==> src/rtl/cpu_ctrl_pkg.sv <==
// Shared constants for the hardwired control sequencer: opcodes, state
// encoding and the bit order of the strobe vector.
package cpu_ctrl_pkg;

   localparam logic [4:0] OP_LDI  = 5'b00001;
   localparam logic [4:0] OP_ADDI = 5'b00010;
   localparam logic [4:0] OP_MTHI = 5'b10110;
   localparam logic [4:0] OP_MTLO = 5'b10111;
   localparam logic [4:0] OP_MFHI = 5'b11000;
   localparam logic [4:0] OP_MFLO = 5'b11001;
   localparam logic [4:0] OP_NOP  = 5'b11010;
   localparam logic [4:0] OP_HALT = 5'b11011;

   typedef enum logic [4:0] {
      ST_RST   = 5'd0,
      ST_F0    = 5'd1,
      ST_F1    = 5'd2,
      ST_F2    = 5'd3,
      ST_DEC   = 5'd4,
      ST_E3    = 5'd5,
      ST_E4    = 5'd6,
      ST_E5    = 5'd7,
      ST_DONE  = 5'd8,
      ST_PAUSE = 5'd9,
      ST_HALT  = 5'd10
   } state_t;

   localparam int NSTB = 24;
   localparam int SB_PCOUT    = 0;
   localparam int SB_PCIN     = 1;
   localparam int SB_INCPC    = 2;
   localparam int SB_MARIN    = 3;
   localparam int SB_MDRIN    = 4;
   localparam int SB_MDROUT   = 5;
   localparam int SB_MDREAD   = 6;
   localparam int SB_READ     = 7;
   localparam int SB_WRITE    = 8;
   localparam int SB_IRIN     = 9;
   localparam int SB_YIN      = 10;
   localparam int SB_ZLOWIN   = 11;
   localparam int SB_ZLOWOUT  = 12;
   localparam int SB_ADD      = 13;
   localparam int SB_CSIGNOUT = 14;
   localparam int SB_GRA      = 15;
   localparam int SB_GRB      = 16;
   localparam int SB_RIN      = 17;
   localparam int SB_ROUT     = 18;
   localparam int SB_BAOUT    = 19;
   localparam int SB_HIIN     = 20;
   localparam int SB_HIOUT    = 21;
   localparam int SB_LOIN     = 22;
   localparam int SB_LOOUT    = 23;

   typedef logic [NSTB-1:0] strobe_t;

   function automatic logic op_is_known(input logic [4:0] op);
      return op inside {OP_LDI, OP_ADDI, OP_MTHI, OP_MTLO,
                        OP_MFHI, OP_MFLO, OP_NOP, OP_HALT};
   endfunction

endpackage

==> src/rtl/ctrl_strobe_decode.sv <==
// Combinational map from (state, latched opcode) to the DataPath strobe vector.
module ctrl_strobe_decode
   import cpu_ctrl_pkg::*;
#(
   parameter int OPC_W = 5
) (
   input  state_t           state,
   input  logic [OPC_W-1:0] op,
   output strobe_t          stb
);

   always_comb begin
      stb = '0;
      case (state)
         ST_F0: begin
            stb[SB_PCOUT]  = 1'b1;
            stb[SB_MARIN]  = 1'b1;
            stb[SB_INCPC]  = 1'b1;
            stb[SB_ZLOWIN] = 1'b1;
         end
         ST_F1: begin
            stb[SB_ZLOWOUT] = 1'b1;
            stb[SB_PCIN]    = 1'b1;
            stb[SB_READ]    = 1'b1;
            stb[SB_MDREAD]  = 1'b1;
            stb[SB_MDRIN]   = 1'b1;
         end
         ST_F2: begin
            stb[SB_MDROUT] = 1'b1;
            stb[SB_IRIN]   = 1'b1;
         end
         ST_E3: begin
            case (op)
               OP_MFHI: begin stb[SB_HIOUT] = 1'b1; stb[SB_GRA] = 1'b1; stb[SB_RIN]  = 1'b1; end
               OP_MFLO: begin stb[SB_LOOUT] = 1'b1; stb[SB_GRA] = 1'b1; stb[SB_RIN]  = 1'b1; end
               OP_MTHI: begin stb[SB_GRA]   = 1'b1; stb[SB_ROUT] = 1'b1; stb[SB_HIIN] = 1'b1; end
               OP_MTLO: begin stb[SB_GRA]   = 1'b1; stb[SB_ROUT] = 1'b1; stb[SB_LOIN] = 1'b1; end
               OP_LDI:  begin stb[SB_GRB]   = 1'b1; stb[SB_BAOUT] = 1'b1; stb[SB_YIN] = 1'b1; end
               OP_ADDI: begin stb[SB_GRB]   = 1'b1; stb[SB_ROUT] = 1'b1; stb[SB_YIN]  = 1'b1; end
               default: ;
            endcase
         end
         ST_E4: begin
            stb[SB_CSIGNOUT] = 1'b1;
            stb[SB_ADD]      = 1'b1;
            stb[SB_ZLOWIN]   = 1'b1;
         end
         ST_E5: begin
            stb[SB_ZLOWOUT] = 1'b1;
            stb[SB_GRA]     = 1'b1;
            stb[SB_RIN]     = 1'b1;
         end
         default: ;
      endcase
   end

endmodule

==> src/rtl/control_sequencer.sv <==
// Moore control FSM for the fetch/decode/execute strobe sequences.
// Optional MEM_WAIT_EN adds mem_ready and stretches F1 until memory responds.
module control_sequencer
   import cpu_ctrl_pkg::*;
#(
   parameter int OPC_W = 5,
   parameter int CNT_W = 16
) (
   input  logic             clock,
   input  logic             clear,
   input  logic [OPC_W-1:0] ir_opcode,
   input  logic             stop,
`ifdef MEM_WAIT_EN
   input  logic             mem_ready,
`endif
   output logic             PCout,
   output logic             PCin,
   output logic             IncPC,
   output logic             MARin,
   output logic             MDRin,
   output logic             MDRout,
   output logic             MD_read,
   output logic             Read,
   output logic             Write,
   output logic             IRin,
   output logic             Yin,
   output logic             Zlowin,
   output logic             Zlowout,
   output logic             ADD,
   output logic             Csignout,
   output logic             Gra,
   output logic             Grb,
   output logic             Rin,
   output logic             Rout,
   output logic             BAout,
   output logic             HIin,
   output logic             HIout,
   output logic             LOin,
   output logic             LOout,
   output logic             run,
   output logic             illegal_op,
   output logic [CNT_W-1:0] instr_count,
   output logic [4:0]       present_state
);

   state_t           st, nxt;
   logic [OPC_W-1:0] op_q;
   logic             mem_ok;
   strobe_t          stb;

`ifdef MEM_WAIT_EN
   assign mem_ok = mem_ready;
`else
   assign mem_ok = 1'b1;
`endif

   always_ff @(posedge clock or negedge clear) begin
      if (!clear) begin
         st          <= ST_RST;
         op_q        <= '0;
         instr_count <= '0;
      end else begin
         st <= nxt;
         if (st == ST_DEC) op_q <= ir_opcode;
         if (st == ST_DONE) instr_count <= instr_count + CNT_W'(1);
      end
   end

   always_comb begin
      nxt = st;
      case (st)
         ST_RST: nxt = ST_F0;
         ST_F0:  nxt = ST_F1;
         ST_F1:  nxt = mem_ok ? ST_F2 : ST_F1;
         ST_F2:  nxt = ST_DEC;
         ST_DEC: begin
            case (ir_opcode)
               OP_MFHI, OP_MFLO, OP_MTHI, OP_MTLO, OP_LDI, OP_ADDI: nxt = ST_E3;
               OP_HALT: nxt = ST_HALT;
               default: nxt = ST_DONE;
            endcase
         end
         // Only the ALU-path instructions continue past E3.
         ST_E3:    nxt = (op_q == OP_LDI || op_q == OP_ADDI) ? ST_E4 : ST_DONE;
         ST_E4:    nxt = ST_E5;
         ST_E5:    nxt = ST_DONE;
         ST_DONE:  nxt = stop ? ST_PAUSE : ST_F0;
         ST_PAUSE: nxt = stop ? ST_PAUSE : ST_F0;
         ST_HALT:  nxt = ST_HALT;
         default:  nxt = ST_RST;
      endcase
   end

   ctrl_strobe_decode #(.OPC_W(OPC_W)) u_dec (
      .state (st),
      .op    (op_q),
      .stb   (stb)
   );

   assign run           = (st != ST_RST) && (st != ST_PAUSE) && (st != ST_HALT);
   assign illegal_op    = (st == ST_DEC) && !op_is_known(ir_opcode);
   assign present_state = st;

   assign PCout    = stb[SB_PCOUT];
   assign PCin     = stb[SB_PCIN];
   assign IncPC    = stb[SB_INCPC];
   assign MARin    = stb[SB_MARIN];
   assign MDRin    = stb[SB_MDRIN];
   assign MDRout   = stb[SB_MDROUT];
   assign MD_read  = stb[SB_MDREAD];
   assign Read     = stb[SB_READ];
   assign Write    = stb[SB_WRITE];
   assign IRin     = stb[SB_IRIN];
   assign Yin      = stb[SB_YIN];
   assign Zlowin   = stb[SB_ZLOWIN];
   assign Zlowout  = stb[SB_ZLOWOUT];
   assign ADD      = stb[SB_ADD];
   assign Csignout = stb[SB_CSIGNOUT];
   assign Gra      = stb[SB_GRA];
   assign Grb      = stb[SB_GRB];
   assign Rin      = stb[SB_RIN];
   assign Rout     = stb[SB_ROUT];
   assign BAout    = stb[SB_BAOUT];
   assign HIin     = stb[SB_HIIN];
   assign HIout    = stb[SB_HIOUT];
   assign LOin     = stb[SB_LOIN];
   assign LOout    = stb[SB_LOOUT];

endmodule
==> config.mk <==
export PLATFORM = asap7
export DESIGN_NAME = control_sequencer
export DESIGN_NICKNAME = d
export VERILOG_FILES = /design/src/rtl/cpu_ctrl_pkg.sv /design/src/rtl/ctrl_strobe_decode.sv /design/src/rtl/control_sequencer.sv
export SDC_FILE = /design/constraint.sdc
export NUM_CORES = 1
export LEC_CHECK = 0
export BUFFER_PORTS_ARGS = -buffer_cell BUFx4_ASAP7_75t_R
export CAP_MARGIN = 20
export CELL_PAD_IN_SITES_DETAIL_PLACEMENT = 1
export CELL_PAD_IN_SITES_GLOBAL_PLACEMENT = 2
export CORE_MARGIN = 2.5
export CORE_UTILIZATION = 30
export CORNER = TC
export DETAILED_ROUTE_END_ITERATION = 10
export PLACE_DENSITY_LB_ADDON = 0.2
export SYNTH_ARGS = -nofsm -noshare
export SYNTH_HDL_FRONTEND = slang
export SYNTH_SLANG_ARGS = --single-unit
==> constraint.sdc <==
# times in ps, capacitances in fF
create_clock -name clock -period 230 [get_ports clock]
set_input_delay 46 -clock clock [delete_from_list [all_inputs] [get_ports clock]]
set_output_delay 46 -clock clock [all_outputs]
set_load 2 [all_outputs]
# After elaboration in Yosys (flattened, before gate mapping)
# Index checks and enable logic that the tools add are counted.
word_totals:
  output_inout_bits: 47
  elab_cells: 71
  register_bits: 26
op_classes:
  eq_ne: 26
  n_reduce_logical: 16
  n_addsub: 1
  muxes: 25
op_table:
  columns: ["cell", "n"]
  rows:
  - ["5-bit == test (second input constant)", 10]
  - ["4-bit case mux with 10 select lines", 1]
  - ["5-bit by 2-bit == test with 1-bit output (second input constant)", 4]
  - ["5-bit by 3-bit == test with 1-bit output (second input constant)", 4]
  - ["16-bit by 1-bit adder with 16-bit output (second input constant)", 1]
  - ["5-bit by 1-bit == test with 1-bit output (second input constant)", 3]
  - ["5-bit by 4-bit == test with 1-bit output (second input constant)", 3]
  - ["1-bit 2-to-1 mux", 15]
  - ["5-bit by 4-bit != test with 1-bit output (second input constant)", 2]
  - ["2-bit OR reduction", 5]
  - ["4-bit 2-to-1 mux", 2]
  - ["4-bit case mux with 2 select lines", 1]
  - ["8-bit nonzero test", 1]
  - ["2-bit 2-to-1 mux", 3]
  - ["6-bit 2-to-1 mux", 1]
  - ["6-bit OR reduction", 1]
  - ["5-bit zero test", 1]
  - ["5-bit nonzero test", 1]
  - ["1-bit case mux with 2 select lines", 2]
  - ["4-bit OR reduction", 1]
  - ["1-bit logical AND", 3]
  - ["3-bit OR reduction", 1]
  - ["1-bit zero test", 1]
  - ["1-bit logical OR", 1]

# Depth between registers and ports, before layout
# Gate-level depths: netlist of run 1.
logic_depth:
  word_depth: 4
  ltp_mapped: 6

# Modules after synthesis
# Synthesis of run 1 repeated with hierarchy kept, for this count alone.
hier_totals:
  hier_cells: 196
  hier_area_um2: 26.259
by_module_without_submodules:
  columns: ["mod", "area_per_inst_um2", "n_inst", "cells_per_inst", "seq_area_each_um2"]
  rows:
  - ["control_sequencer", 21.637, 1, 149, 9.477]
  - ["ctrl_strobe_decode", 4.622, 1, 47, 0.000]

# Worst setup path before layout of run 1
# OpenSTA, ideal clock, no wires.
synth_timing:
  path_kind: "reg-to-output"
  startpoint: "register st[2], in the netlist present_state[2]"
  endpoint: "output port illegal_op"
  arrival_time_ps: 215.4
  path_buffers: 2
  setup_slack_ps: -31.4
  stages_incl_launch_ff: 6
  cell_sequence: "DFFASRHQNx1 BUFx6f INVx2 AND4x1 BUFx2 AND3x1"
synth_via:
  elab_chain_len: 2
synth_rtl:
  columns: ["item", "line", "rtl"]
  rows:
  - ["start: declaration", "control_sequencer.sv:46", "state_t st, nxt;"]
  - ["start signal: assignment", "control_sequencer.sv:63", "st <= nxt;"]
  - ["5-bit by 3-bit == test with 1-bit output", "control_sequencer.sv:101", "assign illegal_op = (st == ST_DEC) && !op_is_known(ir_opcode);"]
  - ["1-bit logical AND", "control_sequencer.sv:101", null]
  - ["end: declaration", "control_sequencer.sv:41", "output logic illegal_op,"]
# Every way passes these cells.

# Worst setup path in the final report of run 1
layout_timing:
  startpoint: "register st[0], in the netlist present_state[0]"
  endpoint: "output port BAout"
layout_via:
  elab_chain_len: 2
layout_rtl:
  columns: ["item", "line", "rtl"]
  rows:
  - ["5-bit by 3-bit == test with 1-bit output", "ctrl_strobe_decode.sv:14", "case (state)"]
  - ["6-bit 2-to-1 mux", "ctrl_strobe_decode.sv:14", null]
  - ["end: declaration", "control_sequencer.sv:35", "output logic BAout,"]
# Every way passes these cells.

==> flow_metrics.py, run 1 <==
metrics = {
    "drt": {
        "post_drt_via_cell_ratio": 5.29,
        "detail_route.drc_violations": 0,
        "antenna_left": 0,
        "dr.pass1.iters": 2,
        "first_iter_violations": 30,
        "wl_um": 661,
        "routedWlPerCell_um": 1.78,
        "dr_total_vias": 1969,
    },
    "final_layout": {
        "fillCellCount": 512,
        "antenna_cells": 0,
        "area_growth_pct": 71.6,
        "fin_cells": 372,
        "finalCoreUtilization_pct": 53.0,
        "seq_area_um2": 9.48,
        "final_layout_size_suffix_gt1_share_pct": 57.1,
        "nets": 317,
        "multi_input_area_um2": 12.6,
    },
    "yosys": {
        "yosysTopAreaCell": "DFFASRHQNx1",
        "yosys_warnings": 1,
        "synth_common_cells": "INVx1, DFFASRHQNx1, OR3x1, AND2x2, BUFx2",
        "synth_area_um2": 23.5,
        "ys_ff_latch": 25,
        "netlist.area_leader.share_pct": 40.3,
        "synthFlopType": "DFFASRHQNx1",
        "post-synth-top-count-cell": "INVx1",
        "ys_async_sr_fraction_pct": 100,
        "synthCells": 177,
        "synth_area_leaders": "DFFASRHQNx1, XNOR2x2, INVx1, OR3x1, AND2x2",
        "yosysSeqAreaShare_pct": 40.3,
        "ys_types": 33,
        "syn_avg_cell_area_um2": 0.133,
    },
    "critical_path": {
        "r2r-start": "present_state[2]",
        "cp_top_family": "simple AND/OR/NAND/NOR gates",
        "critical-path-slowest-cell": "DFFASRHQNx1",
        "arrival_ps": 277,
        "criticalPathCategory": "flop to output port",
        "crit_required_ps": 184,
        "cpPeakStageDelay_ps": 81,
        "cp_num_buf_inv": 2,
        "crit_fanout": 5,
        "crit_start": "present_state[0]",
        "critical_path.startpoint_type": "flop",
        "crit_path_end_kind": "output port",
        "cp_cell_sequence": "INVx4, AND4x2, AND4x1, AND3x1, BUFx4f",
    },
    "run_status": {
        "status": "complete, but fails checks",
        "violations": "negative setup slack",
    },
    "sta": {
        "slew_headroom_pct": 79.0,
        "finClkSkew_ps": 6.51,
        "fmax_mhz": 3090,
        "setup_viol": 52,
        "whs_ps": 7.05,
        "min_period_over_period_pct": 141,
        "final.setup.worst_slack_ps": -93.5,
        "rsz0062_at_grt": "true",
        "hold_viol": 0,
        "slew_viol_final": 0,
        "fin_crit_ps": 323,
        "worstMarginPinSlew_ps": 67.2,
    },
    "placed_design": {
        "hpwl_um": 525,
        "gp_congestion": 0.515,
        "io_buffers": 52,
        "placedCellCount": 335,
        "pre_cts_slack_ps": -36.9,
    },
    "clocking": {
        "clk_pin_slew_ps": 47,
        "cts_made_buffers": 3,
        "clk_latency_ps": 53,
        "cts_root_buf": "BUFx2",
        "h-tree-depth": 1,
        "clk_path_buf_depth": 2,
        "cts_tree": "built",
        "cts_num_sinks": 25,
    },
    "run": {
        "maxCapViolCount": 0,
    },
    "die": {
        "die_y_um": 13.8,
        "rows": 32,
        "initial_utilization_pct": 30.9,
        "io_pins": 55,
        "core_um2": 76.0,
        "chipWidth_um": 13.8,
        "die_area_um2": 192,
    },
    "min_path": {
        "hold_class": "input pin to async pin",
    },
    "global_route": {
        "gr-total-overflow": 0,
        "grt_max_degree": 26,
        "grt_pass1_vias": 1941,
        "grt_pass1_wl_um": 1010,
        "track_usage_pct": 4.01,
    },
    "power": {
        "irDropWorstVdd_uv": 5140,
        "finalPower_uw": 830,
        "leakage_nw": 45.4,
        "power_density_nw_per_um2": 20600,
    },
}
repair_timing:
item	CTS	global route
hold endpoints to repair	25	0
hold buffers	1	0
endpoints found under the setup margin	54	61
cloned	2	0
setup buffers	13	21
resized for setup	71	33
pin swaps	24	21
power breakdown:
group	total, mW	leakage (nW)	internal (mW)	switching [mW]
sequential	0.169	3.87	0.142	0.0271
clock	0.0573	0.307	0.0158	0.0415
combinational	0.604	41.3	0.358	0.245
total	0.830	45.4	0.516	0.314
stage by stage:
stage / area (µm²) / setup TNS, ps
after floorplan: 25.4 / -396
after global placement: 34.1 / -596
after detailed placement: 34.1 / -640
after CTS: 37.6 / -2627
after global routing: 40.3 / -3215
final: 40.3 / -2852
cells in the final DEF (no fill, tap or decap), types with 6 or more instances in the layout:
master / instances
OR2x2: 6
INVx1: 22
TIEHIx1: 25
AND2x2: 6
OR3x1: 13
AND2x4: 6
BUFx3: 43
XNOR2x2: 8
DFFASRHQNx1: 25
BUFx6f: 41
AO21x1: 9
BUFx4f: 11
OR4x1: 8
BUFx4: 22
worst register-to-register path, stage by stage, from the launching register on:
cell and delay [ps]:
DFFASRHQNx1 75, BUFx3 27, BUFx6f 17, NAND2x2 8, OR5x1 44, BUFx6f 24
OR5x1 42, XNOR2x2 31
per-layer routing:
| layer | GRT usage (%) | vias to the layer above | routed length, µm |
|---|---|---|---|
| M1 | - | 808 | - |
| M2 | 6.76 | 1048 | 215 |
| M3 | 9.37 | 74 | 373 |
| M4 | 1.95 | 39 | 44 |
| M5 | 1.18 | 0 | 27 |
| M6 | 0 | 0 | 0 |
| M7 | 0 | - | 0 |
flip-flops by register name (all words and copies together), names as in the netlist:
register and count:
op_q 5, instr_count 16, present_state 4
cell families (layout without fill, tap and decap cells):
kind of cell           Yosys count  after routing  share of synthesized area [%]
AND/OR/NAND/NOR                 69             69                           27.9
flip-flops                      25             25                           40.3
buffers and inverters           47            153                           11.9
AO/OA/AOI/OAI                   21             21                           10.4
other                            2             27                          0.372
XOR/XNOR                        13             13                           9.12
path summary, 6_finish.rpt:
path | slack (ps) | cells past startpoint | endpoint
worst max-delay path | -93 | 5 | BAout
worst min-delay path | 7 | 2 | instr_count[11]
worst max register to register | -51 | 7 | instr_count[8]
worst min register to register | 64 | 2 | instr_count[15]
max in group asynchronous | 193 | 2 | instr_count[4]
min in group clock | 18 | 2 | op_q[1]
final cells by class:
| cell class | count | area share [%] |
|---|---|---|
| Inverter | 31 | 3.91 |
| Tie cell | 27 | 2.93 |
| Sequential cell | 25 | 23.5 |
| Timing Repair Buffer | 118 | 33.1 |
| Clock buffer | 3 | 0.542 |
| Tap cell | 64 | 4.63 |
| Clock inverter | 1 | 0.217 |
| Multi-Input combinational cell | 103 | 31.2 |
Note: power is estimated with default switching activity, not from simulation.
==> inputs of run 2 (changes only) <==
--- a/config.mk
+++ b/config.mk
@@ -14,6 +14,7 @@
 export CORNER = TC
 export DETAILED_ROUTE_END_ITERATION = 10
 export PLACE_DENSITY_LB_ADDON = 0.2
+export RECOVER_POWER = 25
 export SYNTH_ARGS = -nofsm -noshare
 export SYNTH_HDL_FRONTEND = slang
 export SYNTH_SLANG_ARGS = --single-unit
==> run 2 against run 1 <==
Effect of this change:
- the flow still finishes with violations (negative setup slack)
- via count unchanged
- sequential power about the same
- maximum frequency unchanged
- final area about the same
- cell count unchanged
- sequential share of layout area about the same
- worst setup slack unchanged
- flip-flop and latch count unchanged
- clock skew unchanged
- combinational power about the same
==> flow_metrics.py, run 2 (synthesis results as in run 1) <==
metrics = {
    "sta": {
        "slew_viol_final": 0,
        "whs_ps": 14.7,
        "fin_crit_ps": 323,
        "hold_viol": 0,
        "worstMarginPinSlew_ps": 114,
        "min_period_over_period_pct": 141,
        "setup_viol": 52,
        "finClkSkew_ps": 6.51,
        "rsz0062_at_grt": "true",
        "slew_headroom_pct": 64.4,
        "fmax_mhz": 3090,
        "final.setup.worst_slack_ps": -93.5,
    },
    "die": {
        "core_um2": 76.0,
        "rows": 32,
        "die_y_um": 13.8,
        "die_area_um2": 192,
        "initial_utilization_pct": 30.9,
        "chipWidth_um": 13.8,
        "io_pins": 55,
    },
    "final_layout": {
        "fin_cells": 372,
        "final_common_cell": "BUFx3",
        "fillCellCount": 512,
        "multi_input_area_um2": 12.6,
        "nets": 317,
        "top_register": "instr_count",
        "area_growth_pct": 71.5,
        "seq_area_um2": 9.48,
        "largest_reg_flops": 16,
        "final_layout_size_suffix_gt1_share_pct": 57.1,
        "most-common-layout-cells": "BUFx3, BUFx6f, DFFASRHQNx1, TIEHIx1, INVx1",
        "antenna_cells": 0,
        "finalCoreUtilization_pct": 53.0,
    },
    "min_path": {
        "hold_class": "input pin to async pin",
    },
    "clocking": {
        "cts_root_buf": "BUFx2",
        "cts_num_sinks": 25,
        "h-tree-depth": 1,
        "clk_pin_slew_ps": 47,
        "cts_tree": "built",
        "clk_latency_ps": 53,
        "clk_path_buf_depth": 2,
        "cts_made_buffers": 3,
    },
    "critical_path": {
        "crit_fanout": 5,
        "ff2ff_path_depth": 7,
        "r2r-end": "instr_count[8]",
        "r2r-start": "present_state[2]",
        "critical_path.startpoint_type": "flop",
        "crit_path_end_kind": "output port",
        "arrival_ps": 277,
        "r2r_setup_slack_ps": -51,
        "crit_required_ps": 184,
        "criticalPathCategory": "flop to output port",
    },
    "drt": {
        "wl_um": 661,
        "first_iter_violations": 30,
        "dr.pass1.iters": 2,
        "dr_total_vias": 1969,
        "post_drt_via_cell_ratio": 5.29,
        "routedWlPerCell_um": 1.78,
        "detail_route.drc_violations": 0,
        "antenna_left": 0,
    },
    "placed_design": {
        "hpwl_um": 525,
        "placedCellCount": 335,
        "io_buffers": 52,
        "gp_congestion": 0.515,
    },
    "power": {
        "power_density_nw_per_um2": 20600,
        "leakage_nw": 45.4,
        "irDropWorstVdd_uv": 5140,
    },
    "global_route": {
        "track_usage_pct": 4.01,
        "gr-total-overflow": 0,
        "grt_pass1_vias": 1941,
        "grt_pass1_wl_um": 1010,
        "grt_max_degree": 26,
    },
    "run_status": {
        "status": "complete, but fails checks",
        "violations": "negative setup slack",
    },
    "run": {
        "maxCapViolCount": 0,
    },
}
-- run 2: cell count changes in the layout (fill, tap and decap cells not counted) --
cell	previous run	this run
BUFx2	4	5
BUFx4	22	21
-- run 2: through the flow --
step | area (µm²) | setup WS [ps] | power [mW] | TNS (ps)
after detailed placement | 34.1 | -36.9 | 0.621 | -640
after global placement | 34.1 | -35.2 | 0.619 | -596
after global routing | 40.3 | -103 | 0.861 | -3215
final | 40.3 | -93.5 | 0.830 | -2852
after floorplan | 25.4 | -25.5 | 0.440 | -396
after CTS | 37.6 | -96.3 | 0.763 | -2627
-- run 2: worst max-delay path, stage by stage, from the launching register on --
cell         delay, ps
DFFASRHQNx1         81
INVx4               13
AND4x2              44
AND4x1              38
AND3x1              28
BUFx4f              19
-- run 2: layer usage --
layer | up-vias | track usage, % | wire length, µm
M1 | 808 | - | -
M4 | 39 | 1.95 | 44
M7 | - | 0 | 0
M3 | 74 | 9.37 | 373
M6 | 0 | 0 | 0
M2 | 1048 | 6.76 | 215
M5 | 0 | 1.18 | 27
-- run 2: worst max path at each step --
stage | slack, ps | depth (start not counted) | start | end
after floorplan | -25 | 6 | present_state[0] | instr_count[6]
after global placement | -35 | 5 | present_state[0] | Rin
after detailed placement | -37 | 5 | present_state[2] | Rin
after CTS | -96 | 5 | present_state[0] | BAout
after global routing | -103 | 5 | present_state[0] | BAout
final | -93 | 5 | present_state[0] | BAout
-- run 2: timing repair --
| action | 4_1_cts | 5_1_grt |
|---|---|---|
| endpoints found under the hold margin | 25 | 0 |
| setup endpoints to repair | 54 | 61 |
| hold buffers | 1 | 0 |
| resized for setup | 71 | 33 |
| gates cloned | 2 | 0 |
| pin swaps | 24 | 21 |
| setup buffers | 13 | 21 |
-- run 2: final cells by class --
cell class | instances | area share, %
Clock inverter | 1 | 0.217
Inverter | 31 | 3.91
Clock buffer | 3 | 0.543
Multi-Input combinational cell | 103 | 31.2
Tie cell | 27 | 2.93
Timing Repair Buffer | 118 | 33.0
Tap cell | 64 | 4.63
Sequential cell | 25 | 23.5
-- run 2: power by group --
part	total [mW]	switching, mW	internal, mW
Sequential	0.169	0.0271	0.142
Combinational	0.603	0.245	0.358
Clock	0.0573	0.0415	0.0158
==> inputs of run 3 (changes only) <==
--- a/config.mk
+++ b/config.mk
@@ -15,6 +15,7 @@
 export DETAILED_ROUTE_END_ITERATION = 10
 export PLACE_DENSITY_LB_ADDON = 0.2
 export RECOVER_POWER = 25
+export REMOVE_ABC_BUFFERS = 1
 export SYNTH_ARGS = -nofsm -noshare
 export SYNTH_HDL_FRONTEND = slang
 export SYNTH_SLANG_ARGS = --single-unit
==> run 3 against run 2 <==
Effect of this change:
- the run still ends with negative setup slack unresolved
- cell count rose by 0.81%
- flip-flop and latch count is the same
- global-route usage is 0.11 points higher
- critical endpoint unchanged
- largest cell class unchanged
- worst setup slack improved by 7.1 ps
==> flow_metrics.py, run 3 (synthesis results as in run 1) <==
metrics = {
    "final_layout": {
        "most-common-layout-cells": "BUFx3, BUFx6f, DFFASRHQNx1, TIEHIx1, INVx1",
        "area_growth_pct": 71.4,
        "nets": 320,
        "largest_reg_flops": 16,
        "antenna_cells": 0,
        "stdcell_area_um2": 40.3,
        "top_register": "instr_count",
        "fin_cells": 375,
        "finalCoreUtilization_pct": 53.0,
        "final_common_cell": "BUFx3",
        "final_layout_size_suffix_gt1_share_pct": 57.2,
        "fillCellCount": 535,
    },
    "sta": {
        "min_period_over_period_pct": 138,
        "whs_ps": 14.9,
        "slew_headroom_pct": 64.8,
        "slew_viol_final": 0,
        "fmax_mhz": 3160,
        "rsz0062_at_grt": "true",
        "fin_crit_ps": 316,
        "worstMarginPinSlew_ps": 113,
        "fin_tns_setup_ps": -2896,
        "setup_viol": 52,
        "final.setup.worst_slack_ps": -86.3,
        "finClkSkew_ps": 6.11,
        "hold_viol": 0,
    },
    "power": {
        "pwr-share-clk_pct": 6.8,
        "irDropWorstVdd_uv": 4820,
        "p_seq_share_pct": 19.9,
        "cell_internal_pwr_uw": 533,
        "p_comb_share_pct": 73.2,
        "power_density_nw_per_um2": 21100,
        "swShare_pct": 37.2,
        "leakage_nw": 44.7,
        "finalPower_uw": 849,
        "power.switching_uw": 316,
    },
    "global_route": {
        "grt_max_degree": 26,
        "track_usage_pct": 4.11,
        "grt_pass1_vias": 2051,
        "gr-total-overflow": 0,
        "grt_pass1_wl_um": 1030,
    },
    "critical_path": {
        "cpPeakStageDelay_ps": 79,
        "cp_top_family": "simple AND/OR/NAND/NOR gates",
        "cp_num_buf_inv": 2,
        "crit_path_end_kind": "output port",
        "critical-path-slowest-cell": "DFFASRHQNx1",
        "cp_cell_sequence": "INVx3, AND4x2, AND4x1, AND3x1, BUFx4f",
        "crit_required_ps": 184,
        "critical_path.startpoint_type": "flop",
        "crit_fanout": 4,
        "arrival_ps": 270,
        "criticalPathCategory": "flop to output port",
    },
    "die": {
        "die_area_um2": 192,
        "io_pins": 55,
        "initial_utilization_pct": 30.9,
        "rows": 32,
        "chipWidth_um": 13.8,
        "die_y_um": 13.8,
        "core_um2": 76.0,
    },
    "drt": {
        "wl_um": 674,
        "detail_route.drc_violations": 0,
        "post_drt_via_cell_ratio": 5.44,
        "antenna_left": 0,
        "dr.pass1.iters": 2,
        "routedWlPerCell_um": 1.80,
        "dr_total_vias": 2040,
        "first_iter_violations": 33,
    },
    "run_status": {
        "status": "complete, but fails checks",
        "violations": "negative setup slack",
    },
    "clocking": {
        "clk_pin_slew_ps": 47,
        "clk_latency_ps": 52,
        "cts_num_sinks": 25,
        "h-tree-depth": 1,
        "clk_path_buf_depth": 2,
        "cts_made_buffers": 3,
        "cts_tree": "built",
        "cts_root_buf": "BUFx2",
    },
    "run": {
        "maxCapViolCount": 0,
    },
    "placed_design": {
        "dpl_cell_area_um2": 33.9,
        "hpwl_um": 524,
        "gp_congestion": 0.509,
        "placedCellCount": 341,
        "pre_cts_slack_ps": -48.5,
        "io_buffers": 52,
    },
    "min_path": {
        "hold_class": "input pin to async pin",
    },
}
## run 3: cell types whose count changed in the layout (fill, tap and decap cells not counted), sizes merged
cell,change
BUF,+3
## run 3: final timing paths
kind / startpoint / endpoint / slack (ps) / cells past startpoint
max: present_state[0] / BAout / -86 / 5
min: clear / instr_count[15] / 15 / 2
max reg2reg: present_state[2] / instr_count[4] / -70 / 8
min reg2reg: instr_count[15] / instr_count[15] / 64 / 2
max in group asynchronous: clear / instr_count[2] / 183 / 2
min in group clock: ir_opcode[0] / op_q[0] / 17 / 2
## run 3: per-layer routing
| layer | track usage (%) | part of all wire [%] | wire [µm] | vias to the layer above |
|---|---|---|---|---|
| M7 | 0 | 0 | 0 | - |
| M6 | 0 | 0 | 0 | 0 |
| M5 | 1.14 | 4.5 | 30 | 0 |
| M4 | 1.71 | 6.7 | 45 | 42 |
| M3 | 9.47 | 55 | 370 | 94 |
| M2 | 7.43 | 34 | 228 | 1092 |
| M1 | - | - | - | 812 |
## run 3: layout make-up
| cell class | count | area (µm²) | share of cell area [%] |
|---|---|---|---|
| Tap cell | 64 | 1.87 | 4.63 |
| Multi-Input combinational cell | 103 | 12.3 | 30.6 |
| Inverter | 31 | 1.56 | 3.87 |
| Tie cell | 27 | 1.18 | 2.93 |
| Timing Repair Buffer | 121 | 13.6 | 33.7 |
| Clock inverter | 1 | 0.0875 | 0.217 |
| Sequential cell | 25 | 9.48 | 23.5 |
| Clock buffer | 3 | 0.219 | 0.543 |
## run 3: timing repair
action / CTS / global route
pin swaps: 26 / 13
gates resized for setup: 73 / 32
hold endpoints to repair: 25 / 0
setup endpoints to repair: 56 / 61
setup buffers: 16 / 17
hold buffers: 1 / 0
gates cloned: 1 / 0
## run 3: power groups by stage
| stage | combinational, mW | clock, mW | sequential (mW) |
|---|---|---|---|
| 6_report | 0.622 | 0.0579 | 0.169 |
| 5_1_grt | 0.647 | 0.0635 | 0.172 |
| 4_1_cts | 0.559 | 0.0591 | 0.169 |
| 3_5_place_dp | 0.449 | 0 | 0.174 |
| 3_3_place_gp | 0.447 | 0 | 0.173 |
| 2_1_floorplan | 0.198 | 0 | 0.192 |
## run 3: worst register-to-register path, delay by kind of cell (launching register included)
| family | cells | stage delay, ps |
|---|---|---|
| flops | 1 | 71 |
| simple gates | 3 | 100 |
| xor+xnor | 1 | 31 |
| buf+inv | 4 | 89 |
